==> src/rtl/rf_writeback_arbiter.sv <==
// Writeback arbiter: merges eu0/eu1 results with buffered long-latency results onto two RF write ports.
// Optional performance counters are enabled by defining WB_PERF_CNT_EN.
module rf_writeback_arbiter #(
  parameter int FIFO_DEPTH = 4,
  parameter int ADDR_W     = 32
) (
  input  logic              clk,
  input  logic              rstn,
  input  logic              flush,
  input  logic              eu0_valid,
  input  logic [4:0]        eu0_rd,
  input  logic [5:0]        eu0_exp,
  input  logic [31:0]       eu0_data,
  input  logic              eu1_valid,
  input  logic [4:0]        eu1_rd,
  input  logic [5:0]        eu1_exp,
  input  logic [31:0]       eu1_data,
  input  logic              ll_valid,
  output logic              ll_ready,
  input  logic [4:0]        ll_rd,
  input  logic [31:0]       ll_data,
  output logic              write_en_0,
  output logic [ADDR_W-1:0] write_addr_0,
  output logic [31:0]       write_data_0,
  output logic              write_en_1,
  output logic [ADDR_W-1:0] write_addr_1,
  output logic [31:0]       write_data_1
`ifdef WB_PERF_CNT_EN
  ,
  output logic [31:0]       perf_wr_cnt,
  output logic [31:0]       perf_ll_stall_cnt
`endif
);

  localparam int PTR_W = (FIFO_DEPTH > 1) ? $clog2(FIFO_DEPTH) : 1;
  localparam int CNT_W = PTR_W + 1;
  localparam logic [CNT_W-1:0] FULL_CNT = CNT_W'(FIFO_DEPTH);

  logic [4:0]       fifo_rd_r   [FIFO_DEPTH];
  logic [31:0]      fifo_data_r [FIFO_DEPTH];
  logic [PTR_W-1:0] wr_ptr_r;
  logic [PTR_W-1:0] rd_ptr_r;
  logic [PTR_W-1:0] head1_ptr_s;
  logic [CNT_W-1:0] count_r;

  logic             eu0_live_s;
  logic             eu1_live_s;
  logic             push_s;
  logic [1:0]       pop_cnt_s;

  logic             p0_en_s;
  logic [4:0]       p0_rd_s;
  logic [31:0]      p0_data_s;
  logic             p1_en_s;
  logic [4:0]       p1_rd_s;
  logic [31:0]      p1_data_s;
  logic             p1_older_s;
  logic             collide_s;
  logic             wr0_en_s;
  logic             wr1_en_s;

  function automatic logic eu_live(input logic valid, input logic [4:0] rd,
                                   input logic [5:0] exp_code, input logic fl);
    return valid && (rd != 5'd0) && (exp_code == 6'd0) && !fl;
  endfunction

  assign eu0_live_s  = eu_live(eu0_valid, eu0_rd, eu0_exp, flush);
  assign eu1_live_s  = eu_live(eu1_valid, eu1_rd, eu1_exp, flush);
  assign ll_ready    = (count_r != FULL_CNT);
  assign push_s      = ll_valid && ll_ready && !flush;
  assign head1_ptr_s = rd_ptr_r + PTR_W'(1);

  // Port source selection: eu results own their port, free ports drain the FIFO oldest-first.
  always_comb begin
    p0_en_s    = 1'b0;
    p0_rd_s    = 5'd0;
    p0_data_s  = 32'd0;
    p1_en_s    = 1'b0;
    p1_rd_s    = 5'd0;
    p1_data_s  = 32'd0;
    p1_older_s = 1'b0;
    pop_cnt_s  = 2'd0;

    if (eu0_live_s) begin
      p0_en_s   = 1'b1;
      p0_rd_s   = eu0_rd;
      p0_data_s = eu0_data;
    end else if (!flush && (count_r != CNT_W'(0))) begin
      p0_en_s   = (fifo_rd_r[rd_ptr_r] != 5'd0);
      p0_rd_s   = fifo_rd_r[rd_ptr_r];
      p0_data_s = fifo_data_r[rd_ptr_r];
      pop_cnt_s = 2'd1;
    end else begin
      p0_en_s   = 1'b0;
    end

    if (eu1_live_s) begin
      p1_en_s   = 1'b1;
      p1_rd_s   = eu1_rd;
      p1_data_s = eu1_data;
    end else if (flush) begin
      p1_en_s   = 1'b0;
    end else if (!eu0_live_s && (count_r >= CNT_W'(2))) begin
      p1_en_s   = (fifo_rd_r[head1_ptr_s] != 5'd0);
      p1_rd_s   = fifo_rd_r[head1_ptr_s];
      p1_data_s = fifo_data_r[head1_ptr_s];
      pop_cnt_s = 2'd2;
    end else if (eu0_live_s && (count_r != CNT_W'(0))) begin
      // FIFO head lands on port 1 while eu0 holds port 0, so port 1 carries the older value.
      p1_en_s    = (fifo_rd_r[rd_ptr_r] != 5'd0);
      p1_rd_s    = fifo_rd_r[rd_ptr_r];
      p1_data_s  = fifo_data_r[rd_ptr_r];
      p1_older_s = 1'b1;
      pop_cnt_s  = 2'd1;
    end else begin
      p1_en_s   = 1'b0;
    end
  end

  assign collide_s = p0_en_s && p1_en_s && (p0_rd_s == p1_rd_s);
  assign wr0_en_s  = p0_en_s && !(collide_s && !p1_older_s);
  assign wr1_en_s  = p1_en_s && !(collide_s && p1_older_s);

  // FIFO pointers and occupancy.
  always_ff @(posedge clk or negedge rstn) begin
    if (!rstn) begin
      wr_ptr_r <= '0;
      rd_ptr_r <= '0;
      count_r  <= '0;
    end else if (flush) begin
      wr_ptr_r <= '0;
      rd_ptr_r <= '0;
      count_r  <= '0;
    end else begin
      if (push_s) begin
        wr_ptr_r <= wr_ptr_r + PTR_W'(1);
      end else begin
        wr_ptr_r <= wr_ptr_r;
      end
      rd_ptr_r <= rd_ptr_r + PTR_W'(pop_cnt_s);
      count_r  <= count_r + CNT_W'(push_s) - CNT_W'(pop_cnt_s);
    end
  end

  // FIFO storage.
  always_ff @(posedge clk or negedge rstn) begin
    if (!rstn) begin
      for (int i = 0; i < FIFO_DEPTH; i++) begin
        fifo_rd_r[i]   <= 5'd0;
        fifo_data_r[i] <= 32'd0;
      end
    end else if (push_s) begin
      fifo_rd_r[wr_ptr_r]   <= ll_rd;
      fifo_data_r[wr_ptr_r] <= ll_data;
    end else begin
      fifo_rd_r[wr_ptr_r]   <= fifo_rd_r[wr_ptr_r];
      fifo_data_r[wr_ptr_r] <= fifo_data_r[wr_ptr_r];
    end
  end

  // Registered RF write ports; address/data hold their last value while disabled.
  always_ff @(posedge clk or negedge rstn) begin
    if (!rstn) begin
      write_en_0   <= 1'b0;
      write_addr_0 <= '0;
      write_data_0 <= 32'd0;
      write_en_1   <= 1'b0;
      write_addr_1 <= '0;
      write_data_1 <= 32'd0;
    end else begin
      write_en_0 <= wr0_en_s;
      write_en_1 <= wr1_en_s;
      if (wr0_en_s) begin
        write_addr_0 <= ADDR_W'(p0_rd_s);
        write_data_0 <= p0_data_s;
      end else begin
        write_addr_0 <= write_addr_0;
        write_data_0 <= write_data_0;
      end
      if (wr1_en_s) begin
        write_addr_1 <= ADDR_W'(p1_rd_s);
        write_data_1 <= p1_data_s;
      end else begin
        write_addr_1 <= write_addr_1;
        write_data_1 <= write_data_1;
      end
    end
  end

`ifdef WB_PERF_CNT_EN
  // Performance counters survive flush and wrap naturally.
  always_ff @(posedge clk or negedge rstn) begin
    if (!rstn) begin
      perf_wr_cnt       <= 32'd0;
      perf_ll_stall_cnt <= 32'd0;
    end else begin
      perf_wr_cnt <= perf_wr_cnt + 32'(write_en_0) + 32'(write_en_1);
      if (ll_valid && !ll_ready) begin
        perf_ll_stall_cnt <= perf_ll_stall_cnt + 32'd1;
      end else begin
        perf_ll_stall_cnt <= perf_ll_stall_cnt;
      end
    end
  end
`endif

endmodule

==> config.mk <==
export PLATFORM = ihp-sg13g2
export DESIGN_NAME = rf_writeback_arbiter
export DESIGN_NICKNAME = d
export VERILOG_FILES = /design/src/rtl/rf_writeback_arbiter.sv
export SDC_FILE = /design/constraint.sdc
export NUM_CORES = 1
export LEC_CHECK = 0
export BUFFER_PORTS_ARGS = -buffer_cell sg13g2_buf_2
export CORE_UTILIZATION = 59
export CTS_CLUSTER_SIZE = 5
export DETAILED_ROUTE_END_ITERATION = 7
export PLACE_DENSITY = 0.83
export RECOVER_POWER = 100
export SLEW_MARGIN = 20
export SYNTH_ARGS = -nofsm -noshare
export SYNTH_HDL_FRONTEND = slang
export SYNTH_SLANG_ARGS = --single-unit
export TNS_END_PERCENT = 50
==> constraint.sdc <==
create_clock -name clk -period 4.8 [get_ports clk]
set_clock_uncertainty 0.2 [all_clocks]
set_input_delay 0 -clock clk [delete_from_list [all_inputs] [get_ports clk]]
set_output_delay 0 -clock clk [all_outputs]
set_load 0.01 [all_outputs]
==> summary.md, run 1 <==
| Metric | Value |
|---|---|
| Status | `complete, no violations` |
| 1st-iter DRT viols | `1557` |
| Crit path max fanout | `8` |
| Die ar. | `64500 um^2` |
| CP endpoint kind | `flop` |
| Clk buf depth | `3` |
| CTS tree | `done` |
| Most frequent cell after synthesis | `dfrbpq_1` |
| Highest routing layer actually used | `Metal5` |
| Final wirelength | `79600 um` |
| CTS Sinks | `231` |
| Starting Density | `60.1%` |
| Worst skew pair latency | `0.32 ns` |
| LEAKAGE | `1120 nW` |
| CTS root buf | `buf_8` |
| Vias/cell | `7.83` |
| Sum of negative setup slack | `0 ns` |
| Setup crit start kind | `input port` |
| Compound-Gate Fraction of Synth Area | `7.41%` |
| Total GRT Usage | `15.8%` |
| Synthesis Warnings | `1` |
| DRT Pass-1 Iters | `5` |
| Post-CTS Setup Bufs | `0` |
| Fmax | `299 MHz` |
| Final max-slew violation count | `0` |
| Endpoints failing setup | `0` |
| Top-Level Pins | `260` |
| Cells after Synth | `1515` |
| Top post-synthesis cells by area | `dfrbpq_1 40%, mux4_1 15%, mux2_1 13%, buf_1 4.6%, nand2_1 4.3%` |
| Die Wd | `254 um` |
| DRT antenna net count | `0` |
| Layout net count | `2079` |
| # fillers | `1750` |
| Mux share of post-synthesis cell area | `28.1%` |
| RSZ-0062 raised after global routing | `no` |
| Clk slew on worst S/H paths | `0.02 ns` |
| Synth area leader | `dfrbpq_1` |
| Drt wl/cell | `40.8 um` |
| Initial antenna violation count | `0` |
| Slew of the pin with the lowest slew margin | `0.513 ns` |
| GPL Wtd Cong | `0.558` |
| Routed wl Metal3 | `33900 um` |
| Post-route minimum period | `3.35 ns` |
| Metal4 Wirelength | `8680 um` |
| Tap cells | `0` |
| Final hold vios | `0` |
| Via count | `15300` |
| Largest net degree at the start of global routing | `9` |
| Antenna Cells | `0` |
| Synth cell types | `30` |
| Top FF cell, synth | `dfrbpq_1` |
| Wl on Metal2 | `36800 um` |
| Peak VDD IR | `12.1 mV` |
| Resize count post-CTS | `0` |
| Crit share post-route | `69.7%` |
| Syn-to-layout area delta | `21.5%` |
| Port Buf Inserts | `205` |
| Critical Path RT | `4.79 ns` |
| Crit-path slowest cell | `a221oi_1` |
| Final hold slack | `0.0566 ns` |
| Worst hold path class | `in -> reg` |
| Sequential-to-total area share from yosys stat | `40.0%` |
| Post-route worst setup slack | `1.45 ns` |
| CP Cell Sequence | `dlygate4sd3_1 > buf_1 > nor4_1 > nand2b_1 > a221oi_1 > buf_1 > nand2_1 > nand3_1 > xnor2_1 > buf_1 > buf_1 > buf_1 > buf_1 > buf_1 > a21oi_1 > nor3_1` |
| DP Worst Slack | `1.62 ns` |
| Share of cells above drive strength 1 | `9.48%` |
| Most frequent cell on the critical path | `buf_1` |
| Total of max-cap violations | `0` |
| CTS buffer count | `56` |
| Cell Pwr Density | `339 nW/um^2` |
| Largest family of logic cells by synthesized area | `multiplexers` |
| Post-synth top area share | `40.0%` |
| First-pass GRT wire length | `118000 um` |
| Vias in the first global route | `14800` |
| DP HPWL | `52000 um` |
| Worst Path Arrival | `3.33 ns` |
| Number of remaining DRC errors | `0` |
| Yosys reg bits | `231` |
| Rel. slew slack | `79.5%` |
| Syn avg cell area | `18.7 um^2` |
| Row Count | `57` |
| Placeable Area | `47100 um^2` |
| Total global routing overflow | `0` |
| Hold Buf Count CTS | `113` |
| Max-fanout violation count | `0` |
| Synth Cell Area | `28300 um^2` |
| Simple-Gate Fraction of Synth Area | `16.5%` |
| Htree depth | `3` |
| Synth top cells by count | `231 x dfrbpq_1, 205 x mux2_1, 178 x buf_1` |
| Setup Crit Path Kind | `in -> reg` |
| Die height | `254 um` |
| Post-synthesis xor/xnor area fraction | `0.668%` |
| Max stage delay on crit path | `0.49 ns` |
registers in the layout, indices dropped and copies added (netlist names), 2 cells and up:
name,count
fifo_data_r,128
write_data_0,32
write_data_1,32
fifo_rd_r,20
write_addr_0,5
write_addr_1,5
count_r,3
rd_ptr_r,2
wr_ptr_r,2
routing by layer:
layer / track usage (%) / vias up
Metal1: - / 6714
Metal2: 39.3 / 7360
Metal3: 23.5 / 1171
Metal4: 2.55 / 26
Metal5: 0 / -
area by class of cell:
| class | instances | area (um^2) | area share, % |
|---|---|---|---|
| multi-input cells | 1038 | 14900 | 43.3 |
| clock inverters | 1 | 5.44 | 0.0158 |
| repair buffers | 548 | 5230 | 15.2 |
| clock buffers | 58 | 2410 | 7.02 |
| tie cells | 54 | 392 | 1.14 |
| inverters | 21 | 114 | 0.333 |
| flip-flops and latches | 231 | 11300 | 32.9 |
through the flow:
stage               util [%]  instance area, um^2  power, mW  std cells
CTS                     73.3                34500       11.3       1951
floorplan                  -                28700       7.70       1568
finish                  73.0                34400       11.6       1951
detailed placement      64.3                30200       8.88       1779
global route            73.0                34400       12.0       1951
global placement        64.3                30200       8.67       1779
power by group:
group	internal, mW	switching [mW]	total (mW)
Combinational	2.19	2.53	4.73
Sequential	3.93	0.657	4.58
Clock	1.59	0.728	2.32
worst max-delay path: cells and delay by family:
kind / cells / cell delay, ns
simple gates: 5 / 0.71
xor+xnor: 1 / 0.28
compound gates: 2 / 0.63
buf+inv: 8 / 1.72
path summary, 6_finish.rpt:
| path | from | end | slack [ns] | cells past startpoint |
|---|---|---|---|---|
| max | eu1_rd[2] | write_data_1[9] | 1.45 | 16 |
| min | eu1_rd[0] | write_addr_1[0] | 0.06 | 6 |
| max reg2reg | rd_ptr_r[1] | write_data_0[10] | 1.46 | 12 |
| min reg2reg | fifo_data_r[48] | fifo_data_r[48] | 0.15 | 1 |
| max in group asynchronous | rstn | fifo_data_r[54] | 2.70 | 8 |
| min in group asynchronous | rstn | write_data_0[10] | 0.20 | 2 |
cell usage in the layout, fill, tap and decap left out, types with 5 or more instances in the layout:
cell type and instances:
nand4_1 34, dfrbpq_1 231, nand2_1 169, xnor2_1 8
tielo 54, buf_8 10, a221oi_1 75, o21ai_1 60
buf_1 310, nor3_1 46, a21oi_1 48, buf_2 125
nor4_1 40, nand3_1 36, and2_1 40, mux2_1 205
nor2_1 101, and4_1 39, mux4_1 111, inv_1 22
buf_16 48, dlygate4sd3_1 113, xor2_1 5, nor2b_1 6
cells by family after synthesis:
kind of cell	count (synthesis)
other	1
AOI/OAI and AO/OA	185
DFF	231
xor gates and xnor gates	13
and+or+nand+nor	524
muxes	316
buffers and inverters	245
No activity file was read; power rests on OpenSTA's default activity.
==> run 2: changes to the inputs <==
- CORE_UTILIZATION: 59 -> 53
- PLACE_DENSITY: 0.83 -> 0.79
- clock period: 4.8 -> 3.03 ns (I/O delays scaled with it)
==> run 2 against run 1 <==
  * Sequential cell count is the same
  * Combinational power increased by 57%
  * Global-route usage fell by 2.3 points
  * Largest cell class unchanged
  * Wire length decreased by 6.1%
  * Count of clock-buffer cells in the layout is the same
  * Critical endpoint is now write_data_1[6]
==> summary.md, run 2 (same netlist as run 1, synthesis figures left out) <==
| Metric | Value |
|---|---|
| Critical Path RT | `2.99 ns (was 4.79 ns)` |
| Status | `complete, no violations (unchanged)` |
| CP endpoint kind | `flop (unchanged)` |
| Total global routing overflow | `0 (unchanged)` |
| Starting Density | `54.1% (was 60.1%)` |
| Initial antenna violation count | `0 (unchanged)` |
| Total GRT Usage | `13.5% (was 15.8%)` |
| Commonest non-fill, non-tap cell in the layout | `buf_1 (unchanged)` |
| Share of cells above drive strength 1 | `9.78% (was 9.48%)` |
| Antenna Cells | `0 (unchanged)` |
| Row Count | `60 (was 57)` |
| Syn-to-layout area delta | `22.2% (was 21.5%)` |
| Worst skew pair latency | `0.32 ns (about the same)` |
| Port Buf Inserts | `205 (unchanged)` |
| Total power | `18.2 mW (was 11.6 mW)` |
| Multi-input logic area | `14900 um^2 (about the same)` |
| Peak VDD IR | `8.61 mV (was 12.1 mV)` |
| Sum of negative setup slack | `0 ns (unchanged)` |
| Grt peak-use layer | `Metal2 (unchanged)` |
| Die ar. | `70700 um^2 (was 64500 um^2)` |
| Crit share post-route | `94.5%` |
| Slew of the pin with the lowest slew margin | `0.518 ns (was 0.513 ns)` |
| GPL Wtd Cong | `0.500 (was 0.558)` |
| Top reg by flops | `fifo_data_r (unchanged)` |
| Setup crit start kind | `input port (unchanged)` |
| CTS tree | `done (unchanged)` |
| Tap cells | `0 (unchanged)` |
| Crit path max fanout | `8 (unchanged)` |
| Vias/cell | `7.46 (was 7.83)` |
| CTS Sinks | `231 (unchanged)` |
| Placeable Area | `52300 um^2 (was 47100 um^2)` |
| Htree depth | `3 (unchanged)` |
| Vias in the first global route | `14700 (was 14800)` |
| Via count | `14700 (was 15300)` |
| First-pass GRT wire length | `111000 um (was 118000 um)` |
| Final max-slew violation count | `0 (unchanged)` |
| Resize count post-CTS | `0 (unchanged)` |
| Setup Crit Path Kind | `in -> reg (unchanged)` |
| Rel. slew slack | `79.3% (was 79.5%)` |
| Commonest cells after routing, fill and taps aside | `324 x buf_1, 231 x dfrbpq_1, 205 x mux2_1 (was 310 x buf_1, 231 x dfrbpq_1, 205 x mux2_1)` |
| Drt wl/cell | `37.9 um (was 40.8 um)` |
| Worst hold path class | `in -> reg (unchanged)` |
| 1st-iter DRT viols | `1279 (was 1557)` |
| Die Wd | `266 um (was 254 um)` |
| Layout net count | `2101 (was 2079)` |
| Top-Level Pins | `260 (unchanged)` |
| CTS root buf | `buf_8 (unchanged)` |
| Endpoints failing setup | `0 (unchanged)` |
| Clk buf depth | `3 (unchanged)` |
| R2R Setup Slk | `0.18 ns (was 1.46 ns)` |
| Largest net degree at the start of global routing | `9 (unchanged)` |
| DRT antenna net count | `0 (unchanged)` |
| DP HPWL | `52700 um (was 52000 um)` |
| Largest regs | `fifo_data_r: 128 flops, write_data_0: 32 flops, write_data_1: 32 flops (unchanged)` |
| CTS buffer count | `56 (unchanged)` |
| Max FFs per register | `128 (unchanged)` |
| # fillers | `2289 (was 1750)` |
| Final wirelength | `74700 um (was 79600 um)` |
| Clk slew on worst S/H paths | `0.02 ns (about the same)` |
| Worst Path Arrival | `2.83 ns (was 3.33 ns)` |
| Metal2 GRT Util | `33.5% (was 39.3%)` |
| Final hold vios | `0 (unchanged)` |
| Cell Pwr Density | `527 nW/um^2 (was 339 nW/um^2)` |
| DRT Pass-1 Iters | `5 (unchanged)` |
| Total of max-cap violations | `0 (unchanged)` |
| Max-fanout violation count | `0 (unchanged)` |
| Number of remaining DRC errors | `0 (unchanged)` |
| Die height | `266 um (was 254 um)` |
| RSZ-0062 raised after global routing | `no (unchanged)` |
| Reg area | `11300 um^2 (unchanged)` |
| Fmax | `349 MHz` |
| Post-route minimum period | `2.86 ns` |
| LEAKAGE | `1410 nW (was 1120 nW)` |
| GRT Metal3 Usage | `19.7% (was 23.5%)` |
| GRT Metal4 Usage | `2.38% (was 2.55%)` |
-- run 2: cell count changes in the layout (fill, tap and decap cells not counted) --
cell | previous run | this run
buf_2 | 125 | 132
nor4_2 | 2 | 3
buf_1 | 310 | 324
nor4_1 | 40 | 39
dlygate4sd3_1 | 113 | 114
-- run 2: cell type report --
class	instances	area share, %
inverters	21	0.331
repair buffers	570	15.7
flip-flops and latches	231	32.8
tie cells	54	1.13
multi-input cells	1038	43.1
clock buffers	58	6.99
clock inverters	1	0.0158
-- run 2: critical path, stage by stage --
cell and delay, ns:
dlygate4sd3_1 0.38, buf_2 0.14, nor4_2 0.17, nand3_1 0.33, o21ai_1 0.36, o21ai_1 0.28, xnor2_1 0.29, buf_1 0.21
buf_1 0.16, buf_1 0.20, a21oi_1 0.13, nor3_1 0.16
-- run 2: timing repair --
action,in CTS,in global routing
endpoints found under the hold margin,238,0
hold buffers,114,0
setup buffers,0,0
-- run 2: worst paths after layout --
path                                         to          from  cells after the start
worst max-delay path            write_data_1[6]         flush                     12
worst min-delay path            write_addr_1[0]     eu1_rd[0]                      6
worst max register to register  write_data_1[3]   rd_ptr_r[1]                     11
worst min register to register     fifo_rd_r[1]  fifo_rd_r[1]                      2
max in group asynchronous        fifo_data_r[6]          rstn                      6
min in group asynchronous       fifo_data_r[23]          rstn                      2
-- run 2: report_power, final --
group	internal [mW]	switching, mW	total, mW
Combinational	3.53	3.88	7.41
Sequential	6.22	0.946	7.17
Clock	2.53	1.11	3.63
-- run 2: metal layers --
metal / up-vias / wire [um]
Metal5: - / 130
Metal4: 21 / 7700
Metal3: 1018 / 30600
Metal2: 6912 / 36300
Metal1: 6772 / -
-- run 2: per-stage QoR --
stage          worst slack [ns]  hold slack [ns]  area [um^2]  cells  utilization (%)
4_1_cts                   0.325           0.0232        34700   1973             66.4
2_1_floorplan             0.986           -0.103        28700   1568                -
6_report                  0.168           0.0743        34500   1973             66.1
5_1_grt                  0.0354           0.0586        34500   1973             66.1
3_5_place_dp              0.370           0.0318        30400   1800             58.2
3_3_place_gp              0.477           0.0317        30400   1799             58.2
==> run 3: changes to the inputs <==
- CORE_UTILIZATION: 53 -> 32
- PLACE_DENSITY: 0.79 -> not set
==> run 3 against run 2 <==
  * Clock power up 6.6%
  * Power down 0.23%
  * Final cell count up 0.15%
  * Sequential share of layout area down 0.19 points
  * Maximum frequency up 1.2%
  * Sequential cell count unchanged
  * Global-route usage down 4.9 points
  * Design area up 0.58%
  * Critical path depth unchanged
  * Wire length down 0.14%
  * Critical path type unchanged
  * Critical endpoint is now write_data_0[27]
  * Largest cell class unchanged
  * Largest power group unchanged
  * Highest routed layer unchanged
==> summary.md, run 3 (same netlist as run 1, synthesis figures left out) <==
| Metric | Value |
|---|---|
| Resize count post-CTS | `0 (unchanged)` |
| First-pass GRT wire length | `110000 um (was 111000 um)` |
| Rel. slew slack | `74.1% (was 79.3%)` |
| Sw frac | `31.1% (was 32.6%)` |
| Largest net degree at the start of global routing | `9 (unchanged)` |
| Slew of the pin with the lowest slew margin | `0.650 ns (was 0.518 ns)` |
| Tap cells | `0 (unchanged)` |
| Total GRT Usage | `8.58% (was 13.5%)` |
| Clk slew on worst S/H paths | `0.02 ns (about the same)` |
| Cell Pwr Density | `523 nW/um^2 (was 527 nW/um^2)` |
| CTS root buf | `buf_16 (was buf_8)` |
| Crit share post-route | `93.3% (was 94.5%)` |
| Post-CTS Setup Bufs | `0 (unchanged)` |
| CTS buffer count | `56 (unchanged)` |
| Crit Reg-Reg Startpoint | `count_r[2] (was rd_ptr_r[1])` |
| Most frequent cell on the critical path | `a221oi_1 (was buf_1)` |
| 1st-iter DRT viols | `1029 (was 1279)` |
| DRT Pass-1 Iters | `5 (unchanged)` |
| Sequential Power Share | `39.0% (was 39.3%)` |
| Peak VDD IR | `15.7 mV (was 8.61 mV)` |
| Reg2reg path depth | `10 (was 11)` |
| Commonest non-fill, non-tap cell in the layout | `buf_1 (unchanged)` |
| Setup Crit Path Kind | `in -> reg (unchanged)` |
| Clk network pwr share | `21.3% (was 20.0%)` |
| Final hold slack | `0.0573 ns (was 0.0743 ns)` |
| Fmax | `354 MHz (was 349 MHz)` |
| Post-route minimum period | `2.83 ns (was 2.86 ns)` |
| Starting Density | `32.3% (was 54.1%)` |
| Antenna Cells | `0 (unchanged)` |
| Die Wd | `332 um (was 266 um)` |
| Internal Power | `12.5 mW (was 12.3 mW)` |
| Row Count | `78 (was 60)` |
| Initial antenna violation count | `0 (unchanged)` |
| Via count | `14000 (was 14700)` |
| CP endpoint kind | `flop (unchanged)` |
| Sum of negative setup slack | `0 ns (unchanged)` |
| Hold endpoint | `write_addr_1[3] (was write_addr_1[0])` |
| Hold Buf Count CTS | `109 (was 114)` |
| Clk buf depth | `3 (unchanged)` |
| Worst skew pair latency | `0.27 ns (was 0.32 ns)` |
| Max FFs per register | `128 (unchanged)` |
| Largest regs | `fifo_data_r: 128 flops, write_data_0: 32 flops, write_data_1: 32 flops (unchanged)` |
| Status | `complete, no violations (unchanged)` |
| CP Cell Sequence | `dlygate4sd3_1 > buf_2 > or2_1 > or4_1 > a221oi_1 > a221oi_1 > xor2_1 > and2_1 > nand4_1 > buf_1 > buf_1 > a221oi_1 (was dlygate4sd3_1 > buf_2 > nor4_2 > nand3_1 > o21ai_1 > o21ai_1 > xnor2_1 > buf_1 > buf_1 > buf_1 > a21oi_1 > nor3_1)` |
| Setup crit start kind | `input port (unchanged)` |
| Placeable Area | `87500 um^2 (was 52300 um^2)` |
| Total power | `18.2 mW (about the same)` |
| R2R Setup Slk | `0.38 ns (was 0.18 ns)` |
| Crit-path slowest cell | `a221oi_1 (was dlygate4sd3_1)` |
| DP HPWL | `59100 um (was 52700 um)` |
| Share of cells above drive strength 1 | `10.3% (was 9.78%)` |
| Port Buf Inserts | `205 (unchanged)` |
| CTS Sinks | `231 (unchanged)` |
| Vias in the first global route | `14100 (was 14700)` |
| Htree depth | `3 (unchanged)` |
| Drt wl/cell | `37.8 um (was 37.9 um)` |
| Max-fanout violation count | `0 (unchanged)` |
| Vias/cell | `7.07 (was 7.46)` |
| Crit path max fanout | `8 (unchanged)` |
| Die height | `332 um (was 266 um)` |
| Commonest cells after routing, fill and taps aside | `321 x buf_1, 231 x dfrbpq_1, 205 x mux2_1 (was 324 x buf_1, 231 x dfrbpq_1, 205 x mux2_1)` |
| GPL Wtd Cong | `0.511 (was 0.500)` |
| Hold-critical path depth | `6 (unchanged)` |
| Die ar. | `110000 um^2 (was 70700 um^2)` |
| Critical Path RT | `2.95 ns (was 2.99 ns)` |
| Hold path startpoint | `eu1_rd[3] (was eu1_rd[0])` |
| Max stage delay on crit path | `0.56 ns (was 0.38 ns)` |
| RSZ-0062 raised after global routing | `no (unchanged)` |
| CTS tree | `done (unchanged)` |
| Final hold vios | `0 (unchanged)` |
| Final max-slew violation count | `0 (unchanged)` |
| Top reg by flops | `fifo_data_r (unchanged)` |
| Total of max-cap violations | `0 (unchanged)` |
| Syn-to-layout area delta | `22.9% (was 22.2%)` |
| LEAKAGE | `3550 nW (was 1410 nW)` |
| Gate power share | `39.7% (was 40.7%)` |
| Layout net count | `2104 (was 2101)` |
| # fillers | `5263 (was 2289)` |
| DRT antenna net count | `0 (unchanged)` |
| Final wirelength | `74600 um (was 74700 um)` |
| Worst hold path class | `in -> reg (unchanged)` |
| Number of remaining DRC errors | `0 (unchanged)` |
| Total global routing overflow | `0 (unchanged)` |
| NetSw | `5.65 mW (was 5.94 mW)` |
| Endpoints failing setup | `0 (unchanged)` |
| Worst R2R End | `write_data_0[27] (was write_data_1[3])` |
| Worst Path Arrival | `2.75 ns (was 2.83 ns)` |
| Top-Level Pins | `260 (unchanged)` |
[run 3: changes by cell type in the layout (fill, tap and decap cells not counted), sizes merged]
cell,before,now
buf,514,522
dlygate4sd3,114,109
[run 3: layer usage]
layer | vias up | global-route usage [%] | wire length (um)
Metal1 | 6762 | - | -
Metal2 | 6600 | 21.1 | 37500
Metal3 | 609 | 12.9 | 31300
Metal4 | 9 | 1.23 | 5680
Metal5 | - | 0 | 91
[run 3: power groups by stage]
stage / Sequential [mW] / Clock, mW / Combinational (mW)
floorplan: 6.85 / 0 / 5.35
global placement: 7.02 / 0 / 6.99
detailed placement: 7.10 / 0 / 7.13
CTS: 7.09 / 3.88 / 7.27
global route: 7.22 / 4.01 / 7.83
finish: 7.09 / 3.87 / 7.21
[run 3: worst max-delay path by stage]
stage,startpoint,to,slack [ns],cells past startpoint
3_5_place_dp,eu1_rd[2],write_data_1[6],0.37,12
5_1_grt,eu0_rd[1],write_data_1[6],0.01,13
4_1_cts,eu0_rd[2],write_data_1[6],0.31,13
3_3_place_gp,eu1_rd[2],write_data_1[5],0.52,12
2_1_floorplan,rd_ptr_r[1],write_addr_1[0],0.99,13
6_report,eu0_rd[1],write_data_0[27],0.20,12
[run 3: worst max-delay path: cells and delay by family]
family,cells,cell delay (ns)
buf+inv,4,0.86
compound gates,3,1.06
xor+xnor,1,0.14
simple gates,4,0.67
[run 3: through the flow]
stage	cells	setup WS (ns)	util, %	cell area, um^2
floorplan	1568	0.986	-	28700
global placement	1808	0.521	34.9	30500
CTS	1976	0.311	39.9	34900
detailed placement	1808	0.371	34.9	30500
finish	1976	0.202	39.7	34700
global route	1976	0.0121	39.7	34700
[run 3: area by class of cell]
| type | count | area [um^2] | area share, % |
|---|---|---|---|
| repair buffers | 573 | 5430 | 15.6 |
| multi-input cells | 1038 | 14900 | 42.8 |
| clock inverters | 1 | 5.44 | 0.0157 |
| clock buffers | 58 | 2610 | 7.51 |
| tie cells | 54 | 392 | 1.13 |
| inverters | 21 | 114 | 0.329 |
| flip-flops and latches | 231 | 11300 | 32.6 |
